**config.mk**
```make
export PLATFORM = asap7
export DESIGN_NAME = iobuf_offset_cal_flat
export DESIGN_NICKNAME = d
export VERILOG_FILES = /design/src/rtl/iobuf_offset_cal_if.sv /design/src/rtl/iobuf_offset_cal.sv /design/src/flat_wrapper.sv
export SDC_FILE = /design/constraint.sdc
export NUM_CORES = 1
export LEC_CHECK = 0
export BUFFER_PORTS_ARGS = -buffer_cell BUFx4_ASAP7_75t_R
export CAP_MARGIN = 25
export CELL_PAD_IN_SITES_DETAIL_PLACEMENT = 1
export CELL_PAD_IN_SITES_GLOBAL_PLACEMENT = 1
export CORE_MARGIN = 1.2
export CORE_UTILIZATION = 45
export CORNER = BC
export DETAILED_ROUTE_END_ITERATION = 10
export PLACE_DENSITY_LB_ADDON = 0.1
export SKIP_LAST_GASP = 1
export SYNTH_ARGS = -nofsm -noshare
export SYNTH_HDL_FRONTEND = slang
export SYNTH_SLANG_ARGS = --single-unit
```
**constraint.sdc**
```tcl
# times in ps, capacitances in fF
create_clock -name clk -period 338 [get_ports clk]
set_input_delay 33.8 -clock clk [delete_from_list [all_inputs] [get_ports clk]]
set_output_delay 33.8 -clock clk [all_outputs]
set_load 10 [all_outputs]
```
**src/rtl/iobuf_offset_cal_if.sv**
```systemverilog
// Handshake and per-channel bus for the input-buffer offset calibrator.
// master drives start/buf_o; slave (the calibrator) drives the rest.
interface iobuf_offset_cal_if #(
  parameter int NCH = 4
);
  logic             start;
  logic             busy;
  logic             done;
  logic [NCH-1:0]   buf_o;
  logic [4*NCH-1:0] osc;
  logic [NCH-1:0]   osc_en;
  logic [4*NCH-1:0] cal_code;
  logic [NCH-1:0]   cal_fail;

  modport master (
    output start, buf_o,
    input  busy, done, osc, osc_en, cal_code, cal_fail
  );

  modport slave (
    input  start, buf_o,
    output busy, done, osc, osc_en, cal_code, cal_fail
  );
endinterface

```
**src/rtl/iobuf_offset_cal.sv**
```systemverilog
// Sweeps the offset code of NCH input buffers and latches the first 0->1 step.
// Define IOBUF_CAL_MAJORITY_EN to vote over SAMPLES samples per step.
module iobuf_offset_cal #(
  parameter int NCH     = 4,
  parameter int SETTLE  = 8,
  parameter int SAMPLES = 5
) (
  input logic clk,
  input logic rst,
  iobuf_offset_cal_if.slave io
);

`ifdef IOBUF_CAL_MAJORITY_EN
  localparam int W = SAMPLES;
`else
  // single-sample window; SAMPLES has no effect here
  localparam int W = (SAMPLES > 0) ? 1 : 1;
`endif
  localparam logic [3:0] HALF = 4'(W / 2);

  typedef enum logic [2:0] {
    ST_IDLE,
    ST_APPLY,
    ST_SETTLE,
    ST_SAMPLE,
    ST_EVAL,
    ST_FINISH
  } state_t;

  state_t           state, state_n;
  logic [3:0]       k;
  logic [7:0]       cnt;
  logic [4*NCH-1:0] ones;
  logic [NCH-1:0]   prev, lat, fail;
  logic [NCH-1:0]   vote, lat_n, fail_n;
  logic [4*NCH-1:0] lat_code, code_n, fin_code;
  logic [4*NCH-1:0] cal_code_q;
  logic [NCH-1:0]   cal_fail_q;
  logic             cal_valid;
  logic [3:0]       code_k;
  logic             sweeping;

  function automatic logic [3:0] step_code(input logic [3:0] s);
    if (s < 4'd7) return {1'b0, 3'(4'd7 - s)};
    else if (s == 4'd7) return 4'b0000;
    else return {1'b1, 3'(s - 4'd7)};
  endfunction

  assign code_k = step_code(k);

  always_comb begin
    state_n = state;
    unique case (state)
      ST_IDLE:   if (io.start) state_n = ST_APPLY;
      ST_APPLY:  state_n = ST_SETTLE;
      ST_SETTLE: if (cnt == 8'(SETTLE - 1)) state_n = ST_SAMPLE;
      ST_SAMPLE: if (cnt == 8'(W - 1)) state_n = ST_EVAL;
      ST_EVAL:   state_n = (k == 4'd14) ? ST_FINISH : ST_APPLY;
      ST_FINISH: state_n = ST_IDLE;
      default:   state_n = ST_IDLE;
    endcase
  end

  always_comb begin
    vote     = '0;
    lat_n    = lat;
    fail_n   = fail;
    code_n   = lat_code;
    fin_code = '0;
    for (int i = 0; i < NCH; i++) begin
      vote[i] = ones[4*i +: 4] > HALF;
      // already above threshold at the most negative code
      if (k == 4'd0) begin
        if (vote[i]) fail_n[i] = 1'b1;
      end else if (!lat[i] && !fail[i] && vote[i] && !prev[i]) begin
        lat_n[i]           = 1'b1;
        code_n[4*i +: 4]   = code_k;
      end
      if (lat_n[i]) fin_code[4*i +: 4] = code_n[4*i +: 4];
    end
  end

  always_ff @(posedge clk or posedge rst) begin
    if (rst) begin
      state      <= ST_IDLE;
      k          <= '0;
      cnt        <= '0;
      ones       <= '0;
      prev       <= '0;
      lat        <= '0;
      fail       <= '0;
      lat_code   <= '0;
      cal_code_q <= '0;
      cal_fail_q <= '0;
      cal_valid  <= 1'b0;
    end else begin
      state <= state_n;
      cnt   <= (state_n != state) ? 8'd0 : cnt + 8'd1;
      unique case (state)
        ST_IDLE: begin
          if (io.start) begin
            k          <= '0;
            prev       <= '0;
            lat        <= '0;
            fail       <= '0;
            cal_fail_q <= '0;
          end
        end
        ST_APPLY: ones <= '0;
        ST_SAMPLE: begin
          for (int i = 0; i < NCH; i++)
            ones[4*i +: 4] <= ones[4*i +: 4] + {3'b0, io.buf_o[i]};
        end
        ST_EVAL: begin
          prev     <= vote;
          lat      <= lat_n;
          fail     <= fail_n;
          lat_code <= code_n;
          if (k == 4'd14) begin
            cal_code_q <= fin_code;
            cal_fail_q <= ~lat_n;
            cal_valid  <= 1'b1;
          end else begin
            k <= k + 4'd1;
          end
        end
        default: ;
      endcase
    end
  end

  assign sweeping = (state == ST_APPLY) || (state == ST_SETTLE) ||
                    (state == ST_SAMPLE) || (state == ST_EVAL);

  always_comb begin
    io.busy     = (state != ST_IDLE);
    io.done     = (state == ST_FINISH);
    io.cal_code = cal_code_q;
    io.cal_fail = cal_fail_q;
    io.osc      = sweeping ? {NCH{code_k}} : cal_code_q;
    io.osc_en   = sweeping ? {NCH{1'b1}} :
                  (cal_valid ? ~cal_fail_q : '0);
  end

endmodule

```
**src/flat_wrapper.sv**
```systemverilog
// flat-port wrapper written by rule: the top's interface ports become plain ports
module iobuf_offset_cal_flat 
#(
  parameter int NCH     = 4,
  parameter int SETTLE  = 8,
  parameter int SAMPLES = 5
)
  (clk, rst, io_start, io_buf_o, io_busy, io_done, io_osc, io_osc_en, io_cal_code, io_cal_fail);
  iobuf_offset_cal_if #(.NCH(NCH)) io_i ();
  input logic clk;
  input logic rst;
  input wire logic [$bits(io_i.start)-1:0] io_start;
  input wire logic [$bits(io_i.buf_o)-1:0] io_buf_o;
  output wire logic [$bits(io_i.busy)-1:0] io_busy;
  output wire logic [$bits(io_i.done)-1:0] io_done;
  output wire logic [$bits(io_i.osc)-1:0] io_osc;
  output wire logic [$bits(io_i.osc_en)-1:0] io_osc_en;
  output wire logic [$bits(io_i.cal_code)-1:0] io_cal_code;
  output wire logic [$bits(io_i.cal_fail)-1:0] io_cal_fail;
  assign io_i.start = io_start;
  assign io_i.buf_o = io_buf_o;
  assign io_busy = io_i.busy;
  assign io_done = io_i.done;
  assign io_osc = io_i.osc;
  assign io_osc_en = io_i.osc_en;
  assign io_cal_code = io_i.cal_code;
  assign io_cal_fail = io_i.cal_fail;
  iobuf_offset_cal #(.NCH(NCH), .SETTLE(SETTLE), .SAMPLES(SAMPLES)) u_core (.clk(clk), .rst(rst), .io(io_i));
endmodule
```
## Yosys cells after proc, flatten, opt, wreduce, memory -nomap -nowiden

Index checks and enable logic that the tools add are counted.

- Bits in registers: 80
- Latch bits: 0
- Memory bits (writable): 0
- Memory bits (read-only): 0
- Input bits: 7
- Output and inout bits: 42
- Word-level logic and storage cells: 135
- Memories: 0

- $add $sub $neg: 8
- Multiply operators: 0
- Div/mod/pow operators: 0
- Magnitude comparators: 5
- Eq/ne operators: 17
- Shift-type cells: 0
- Multiplexer cells: 48
- Bitwise operators: 2
- Reductions and logical operators: 41

Operators by type and width:

| operator | number |
|---|---|
| 4-bit 2-to-1 mux | 19 |
| 4-bit one-hot mux with 2 select lines | 5 |
| 16-bit one-hot mux with 2 select lines | 1 |
| 4-bit by 1-bit adder with 4-bit output | 4 |
| 4-bit by 1-bit greater-than comparator with 1-bit output (second input constant) | 4 |
| 1-bit 2-to-1 mux | 16 |
| 16-bit 2-to-1 mux | 1 |
| 4-bit AND reduction | 4 |
| 3-bit one-hot mux with 5 select lines | 1 |
| 1-bit logical AND | 12 |
| 1-bit logical NOT | 12 |
| 3-bit 2-to-1 mux | 4 |
| 2-bit by 1-bit inequality test with 1-bit output (second input constant) | 6 |
| 8-bit by 1-bit adder with 8-bit output (second input constant) | 1 |
| 8-bit by 3-bit equality test with 1-bit output (second input constant) | 1 |
| 8-bit logical NOT | 1 |
| 8-bit 2-to-1 mux | 1 |
| 4-bit inverter | 2 |
| 3-bit by 2-bit equality test with 1-bit output (second input constant) | 2 |
| 3-bit equality test (second input constant) | 2 |
| 3-bit AND reduction | 2 |
| 4-bit by 1-bit adder with 4-bit output (second input constant) | 1 |
| 4-bit by 3-bit equality test with 1-bit output (second input constant) | 1 |
| 4-bit equality test (second input constant) | 1 |
| other kinds (12) | 17 |

## Longest topological paths before layout

Gate-level depths: netlist of run 1.

- Depth in word-level cells: 9
- Mapped depth: 6
- Gate-level depth less buffers: 4

## Worst setup path before layout of run 1

Ideal clock, no wire load.

- Path type: flip-flop to output port
- Start point: reg u_core.state[0]
- End point: out io_osc[10]
- Data arrival time: 181.9 ps
- Data required time: 304.2 ps
- Slack: 122.3 ps
- Stages on the path, launching flop included: 5
- Cell sequence: DFFASRHQNx1 > AND2x2 > XNOR2x2 > BUFx2 > AOI21x1

- Word-level cells in the longest chain between the ends: 5
- Elaborated cells on any way between the ends: 8
- Classes of those cells: eq/ne (4); mux (1); reduce/logical (3)

RTL lines:

| what | RTL line | text |
|---|---|---|
| start, declared | iobuf_offset_cal.sv:30 | `state_t state, state_n;` |
| start signal, assigned | iobuf_offset_cal.sv:97 | `state <= state_n;` |
| 3-bit by 1-bit equality test with 1-bit output / 3-bit by 2-bit equality test with 1-bit output (equally long branches) | iobuf_offset_cal.sv:132 | `assign sweeping = (state == ST_APPLY) \|\| (state == ST_SETTLE) \|\|` |
| 1-bit logical OR (2 in a row) | iobuf_offset_cal.sv:132 |  |
| 1-bit logical OR (*) | iobuf_offset_cal.sv:133 | `(state == ST_SAMPLE) \|\| (state == ST_EVAL);` |
| 16-bit 2-to-1 mux (*) | iobuf_offset_cal.sv:140 | `io.osc = sweeping ? {NCH{code_k}} : cal_code_q;` |
| end, declared | flat_wrapper.sv:16 | `output wire logic [$bits(io_i.osc)-1:0] io_osc;` |

Mark *: on every way between the ends. The rest lies on a longest branch, timed or not.

## Worst setup path after layout of run 1

- Start point: reg u_core.state[1]
- End point: out io_osc[1]

Same word-level chain as after synthesis.

==> impl_results.md, run 1 <==
- Outcome: complete, no violations
- Tot Pwr: 1.73 mW
- RR Startpoint: u_core.state[2]
- Die Area: 213 µm²
- Clk buf depth: 2
- Worst path arrival time: 291 ps
- Worst-margin pin slew: 140 ps
- Drt initial violations: 122
- Iteration count of the initial detailed-routing pass: 4
- Clock Skew: 3.06 ps
- Leading area contributor after synthesis: DFFASRHQNx1
- Detail Placement HPWL: 1030 µm
- Gpl congestion: 0.540
- RSZ-0062 raised after global routing: no
- PwrDens: 22100 mW/mm²
- # DRC: 0
- CP Launch Type: register
- Post-synthesis xor/xnor area fraction: 1.92%
- Initial core utilization: 46.4%
- Synth top area share: 45.4%
- Peak VDD IR: 3.71 mV
- Port bufs: 48
- Max_cap viols: 0
- Post-synth ARST share: 100%
- Hold Path Origin: io_buf_o[1]
- DRT M2 WL: 562 µm
- WL M4: 84 µm
- P_leak: 37.7 nW
- Routed length on M3: 741 µm
- Ratio of cells with drive above 1 in the final layout: 28.0%
- Crit-path max cell delay: 70 ps
- Chip height: 14.6 µm
- Fin area: 78.3 µm²
- TritonCTS clock tree: built
- Min-Delay Path Class: primary input to register
- Distinct cell type count after synthesis: 30
- Mean Syn Cell Area: 0.151 µm²
- Max Fclk: 3080 MHz
- Worst R2R End: u_core.cnt[7]
- Yosys reg bits: 80
- Final period util: 96.1%
- R2R Setup Slk: 71 ps
- Adder-Cell Fraction of Synth Area: 0%
- Root buf cell: BUFx4
- Vias in the first global route: 4365
- Core Area: 144 µm²
- Post-synthesis simple-gate area fraction: 21.0%
- Slowest CP cell: DFFASRHQNx1
- Largest net degree at the start of global routing: 47
- Post-synthesis sequential area ratio: 45.4%
- Total clock sinks: 80
- CTS buffer count: 9
- Row cnt: 44
- Filler cells: 969
- Top FF cell, synth: DFFASRHQNx1
- Required time worst endpoint: 304 ps
- Vias/cell: 6.98
- DRT Wirelength: 1420 µm
- Final Slew Violations: 0
- Hold endpoint: u_core.ones[4]
- Hold-fix buffers at CTS: 0
- Largest family of logic cells by synthesized area: compound AO/OA/AOI/OAI gates
- Worst-path maximum fanout: 14
- Reg clk slew, reported paths: 17 ps
- Rel. slew slack: 56.1%
- Fin. Hold Viols: 0
- Dominant cells by area after synthesis: DFFASRHQNx1, OA21x2, OAI22x1
- Congestion Overflow GR: 0
- First-pass GRT wire length: 2310 µm
- Setup violators final: 0
- DR WL/cell: 2.17 µm
- Clk Latency, worst-skew pair: 48 ps
- Worst Setup End Kind: output pin
- Minimum clock period: 325 ps
- Register-to-Register Path Depth: 4
- Compound-cell area share of the yosys netlist: 25.5%
- Hold-critical path depth: 3
- CP Class: register to output pin
- Final nets: 569
- Io pins: 49
- Post-CTS Setup Repair Bufs: 0
- Yosys warning total: 1
- Post-Syn Area: 66.7 µm²
- Die width: 14.6 µm
- Diodes inserted: 0
- Placed inst area: 76.3 µm²
- Critical path, cell by cell: AND2x2, XNOR2x2, NOR3x1, AOI21x1, BUFx4
- Post-Syn Instances: 443
- Gr usage total: 8.52%
- Routed Antenna Nets: 0
- Resized cells post-CTS: 0
- Via Count: 4571
- Setup_tns: 0 ps
- Layout area overhead: 17.2%
- H-Tree Depth: 3
- Final Hold Slack: 4.37 ps
[metal layers]
| metal | global-route usage, % | share of wire (%) | vias to the layer above |
|---|---|---|---|
| M7 | 0 | 0 | - |
| M6 | 0 | 0 | 0 |
| M5 | 2.31 | 2.2 | 0 |
| M4 | 1.94 | 5.9 | 29 |
| M3 | 17.8 | 52 | 191 |
| M2 | 19.3 | 40 | 2649 |
| M1 | - | - | 1702 |
[through the flow]
| step | utilization (%) | cells | setup WS (ps) |
|---|---|---|---|
| floorplan | - | 522 | 122 |
| global placement | 53.1 | 639 | 72.5 |
| detailed placement | 53.1 | 639 | 66.6 |
| CTS | 54.5 | 655 | 12.9 |
| global route | 54.5 | 655 | 1.51 |
| finish | 54.5 | 655 | 13.3 |
[flip-flops by register name (all words and copies together) (netlist names)]
register            count
u_core.io.cal_code     16
u_core.lat_code        16
u_core.ones            16
u_core.cnt              8
u_core.fail             4
u_core.io.cal_fail      4
u_core.k                4
u_core.lat              4
u_core.prev             4
u_core.state            3
u_core.cal_valid        1
[worst max path at each step]
stage | to | slack [ps] | cells past startpoint | from
2_1_floorplan | io_osc[10] | 122 | 4 | u_core.state[0]
3_3_place_gp | io_osc[5] | 73 | 5 | u_core.state[1]
3_5_place_dp | io_osc[13] | 67 | 5 | u_core.state[1]
4_1_cts | io_osc[13] | 13 | 5 | u_core.state[1]
5_1_grt | io_osc[13] | 2 | 5 | u_core.state[1]
6_report | io_osc[1] | 13 | 5 | u_core.state[1]
[cell usage in the layout, fill, tap and decap left out]
cell	instances
INVx2	1
INVx3	1
NAND3x1	5
AND2x2	11
OA31x2	8
AND3x1	7
BUFx6f	2
BUFx2	2
AND4x1	8
BUFx8	2
BUFx4	57
AO21x2	1
OA211x2	3
AOI21x1	20
OAI21x1	20
TIEHIx1	80
BUFx3	4
AND5x1	2
OA21x2	52
OR3x1	20
AO21x1	20
XOR2x2	1
INVx1	46
OR4x1	13
OAI22x1	18
OA22x2	2
BUFx12	2
NAND2x1	23
NOR3x1	16
OR2x2	3
XNOR2x2	7
OR5x1	4
DFFASRHQNx1	80
NOR2x1	25
AOI211x1	1
[cell usage after synthesis, types with 5 or more instances]
master,n
DFFASRHQNx1,80
OA21x2,52
INVx1,47
NOR2x1,25
NAND2x1,23
AO21x1,20
AOI21x1,20
OAI21x1,20
OR3x1,20
BUFx2,19
OAI22x1,18
NOR3x1,16
OR4x1,13
AND2x2,11
AND4x1,8
OA31x2,8
AND3x1,7
XNOR2x2,7
NAND3x1,5
[power by group]
part / internal, mW / switching, mW
logic: 0.364 / 0.680
registers: 0.335 / 0.0935
clock network: 0.139 / 0.122
total: 0.837 / 0.896
[critical path: cells and delay by family (launching register included)]
family / cells / cell delay (ps)
buf+inv: 1 / 28
flops: 1 / 70
simple gates: 2 / 76
xor+xnor: 1 / 45
compound gates: 1 / 16
[cell type report]
cell class,count,area (µm²),share of cell area [%]
Multi-Input combinational cell,290,32.3,41.3
Clock buffer,15,1.88,2.40
Clock inverter,1,0.0729,0.0932
Timing Repair Buffer,54,5.54,7.08
Tie cell,80,3.50,4.47
Sequential cell,80,30.3,38.8
Tap cell,88,2.57,3.28
Inverter,47,2.07,2.65
[cell families (layout without fill, tap and decap cells)]
group,count (synthesis),count (layout)
buffers and inverters,72,117
flip-flops,80,80
AND/OR/NAND/NOR,137,137
XOR/XNOR,8,8
AO/OA/AOI/OAI,145,145
other,1,80
(Power assumes the default switching activity.)
==> inputs of run 2 (changes only) <==
BUFFER_PORTS_ARGS = default   (was -buffer_cell BUFx4_ASAP7_75t_R)
DONT_BUFFER_PORTS = 1   (was default)
==> run 2 against run 1 <==
Effect of this change:
- wire length shrank 2.1%
- register-to-register slack lost 2 ps
- utilization shrank 3.2 points
- count of clock-buffer cells in the layout shrank 3
- sequential cell count is the same
- hold slack lost 0.81 ps
- non-clock buffer count shrank 40
==> impl_results.md, run 2 (synthesis results as in run 1) <==
- GR Layer Usage M3: 17.4%
- First-pass GRT wire length: 2220 µm
- Via Count: 4403
- Crit path max-delay family: simple AND/OR/NAND/NOR gates
- Comb pwr share: 57.7%
- Total clock sinks: 80
- Iteration count of the initial detailed-routing pass: 4
- Worst-margin pin slew: 160 ps
- Setup violators final: 0
- Most frequent cells in the layout: DFFASRHQNx1, TIEHIx1, OA21x2, INVx1, NOR2x1
- Chip height: 14.6 µm
- Rel. slew slack: 50.0%
- Largest net degree at the start of global routing: 47
- Diodes inserted: 0
- Min-Delay Path Class: primary input to register
- DRT Wirelength: 1390 µm
- Core Area: 144 µm²
- Outcome: complete, no violations
- Sw frac: 56.3%
- Worst-path maximum fanout: 14
- Clock Skew: 3.82 ps
- # DRC: 0
- Max_cap viols: 0
- Io pins: 49
- Final worst slack: 11.0 ps
- Placed inst area: 71.3 µm²
- Clock share of power: 15.0%
- Detail Placement HPWL: 1010 µm
- Gr usage total: 8.30%
- P_leak: 33.0 nW
- Grt peak-use layer: M2
- TritonCTS clock tree: built
- DR WL/cell: 2.26 µm
- Max Fclk: 3060 MHz
- H-Tree Depth: 3
- Minimum clock period: 327 ps
- CP Buf/Inv Count: 0
- Peak VDD IR: 4.51 mV
- Row cnt: 44
- Critical path, cell by cell: AND2x2, XNOR2x2, NOR3x1, AOI21x1
- Register-to-Register Path Depth: 4
- Reg clk slew, reported paths: 19 ps
- CTS buffer count: 9
- Routed Antenna Nets: 0
- PwrDens: 21400 mW/mm²
- Worst Setup End Kind: output pin
- M4 Usage GRT: 2.09%
- Fin. Hold Viols: 0
- Vias in the first global route: 4272
- Final Slew Violations: 0
- Gpl congestion: 0.544
- Die width: 14.6 µm
- Internal power: 0.688 mW
- Layout area overhead: 10.3%
- Required time worst endpoint: 304 ps
- Worst path arrival time: 293 ps
- CP Class: register to output pin
- Ratio of cells with drive above 1 in the final layout: 22.6%
- Final Hold Slack: 3.56 ps
- Fin area: 73.6 µm²
- Final period util: 96.7%
- RSZ-0062 raised after global routing: no
- Setup_tns: 0 ps
- Clk Latency, worst-skew pair: 49 ps
- Final nets: 529
- Die Area: 213 µm²
- Place WS: 66.2 ps
- Slowest CP cell: DFFASRHQNx1
- Stages on the worst setup path: 4
- M2 usage: 18.1%
- Seq pwr share: 27.3%
- Drt initial violations: 103
- Initial core utilization: 46.4%
- Port bufs: 0
- Congestion Overflow GR: 0
- CP Launch Type: register
- Clk buf depth: 2
- Resized cells post-CTS: 0
- Switch Pwr: 0.885 mW
- Hold-critical path depth: 3
- Root buf cell: BUFx4
- Vias/cell: 7.16
- Crit-path max cell delay: 70 ps
[run 2: final timing paths]
check	startpoint	endpoint	slack (ps)
setup / recovery	u_core.state[1]	io_osc[10]	11
hold / removal	io_buf_o[0]	u_core.ones[0]	4
setup reg to reg	u_core.state[2]	u_core.cnt[7]	69
hold reg to reg	u_core.lat_code[11]	u_core.lat_code[11]	38
max in group asynchronous	rst	u_core.cal_valid	263
min in group asynchronous	rst	u_core.cnt[4]	4
[run 2: per-stage QoR]
| stage | total power [mW] | util [%] | std cells |
|---|---|---|---|
| floorplan | 1.28 | - | 522 |
| global placement | 1.33 | 49.6 | 591 |
| detailed placement | 1.34 | 49.6 | 591 |
| CTS | 1.58 | 51.2 | 615 |
| global route | 1.63 | 51.2 | 615 |
| finish | 1.57 | 51.2 | 615 |
[run 2: timing repair]
action | in CTS | in global routing
endpoints found under the hold margin | 7 | 0
hold buffers | 8 | 0
setup buffers | 0 | 0
[run 2: power by group through the flow]
stage                     clock network, mW  logic (mW)  registers [mW]
after detailed placement                  0       0.906           0.436
after CTS                             0.239       0.913           0.429
after floorplan                           0       0.880           0.404
after global routing                  0.250       0.940           0.434
after global placement                    0       0.898           0.434
final                                 0.236       0.908           0.429
[run 2: final cells by class]
cell class,count,area (µm²)
multi-input cells,290,32.3
tie cells,80,3.50
clock buffers,12,1.40
clock inverters,4,0.321
well taps,88,2.57
repair buffers,14,1.17
flip-flops and latches,80,30.3
inverters,47,2.07
fillers,947,70.1
[run 2: metal layers]
metal / wire length (µm) / part of all wire [%]
M7: 0 / 0
M6: 0 / 0
M5: 41 / 3.0
M4: 92 / 6.6
M3: 717 / 52
M2: 537 / 39
[run 2: worst min-delay path, delay by kind of cell]
family / cells / cell delay [ps]
buffers and inverters: 1 / 11
AO/OA/AOI/OAI: 2 / 21
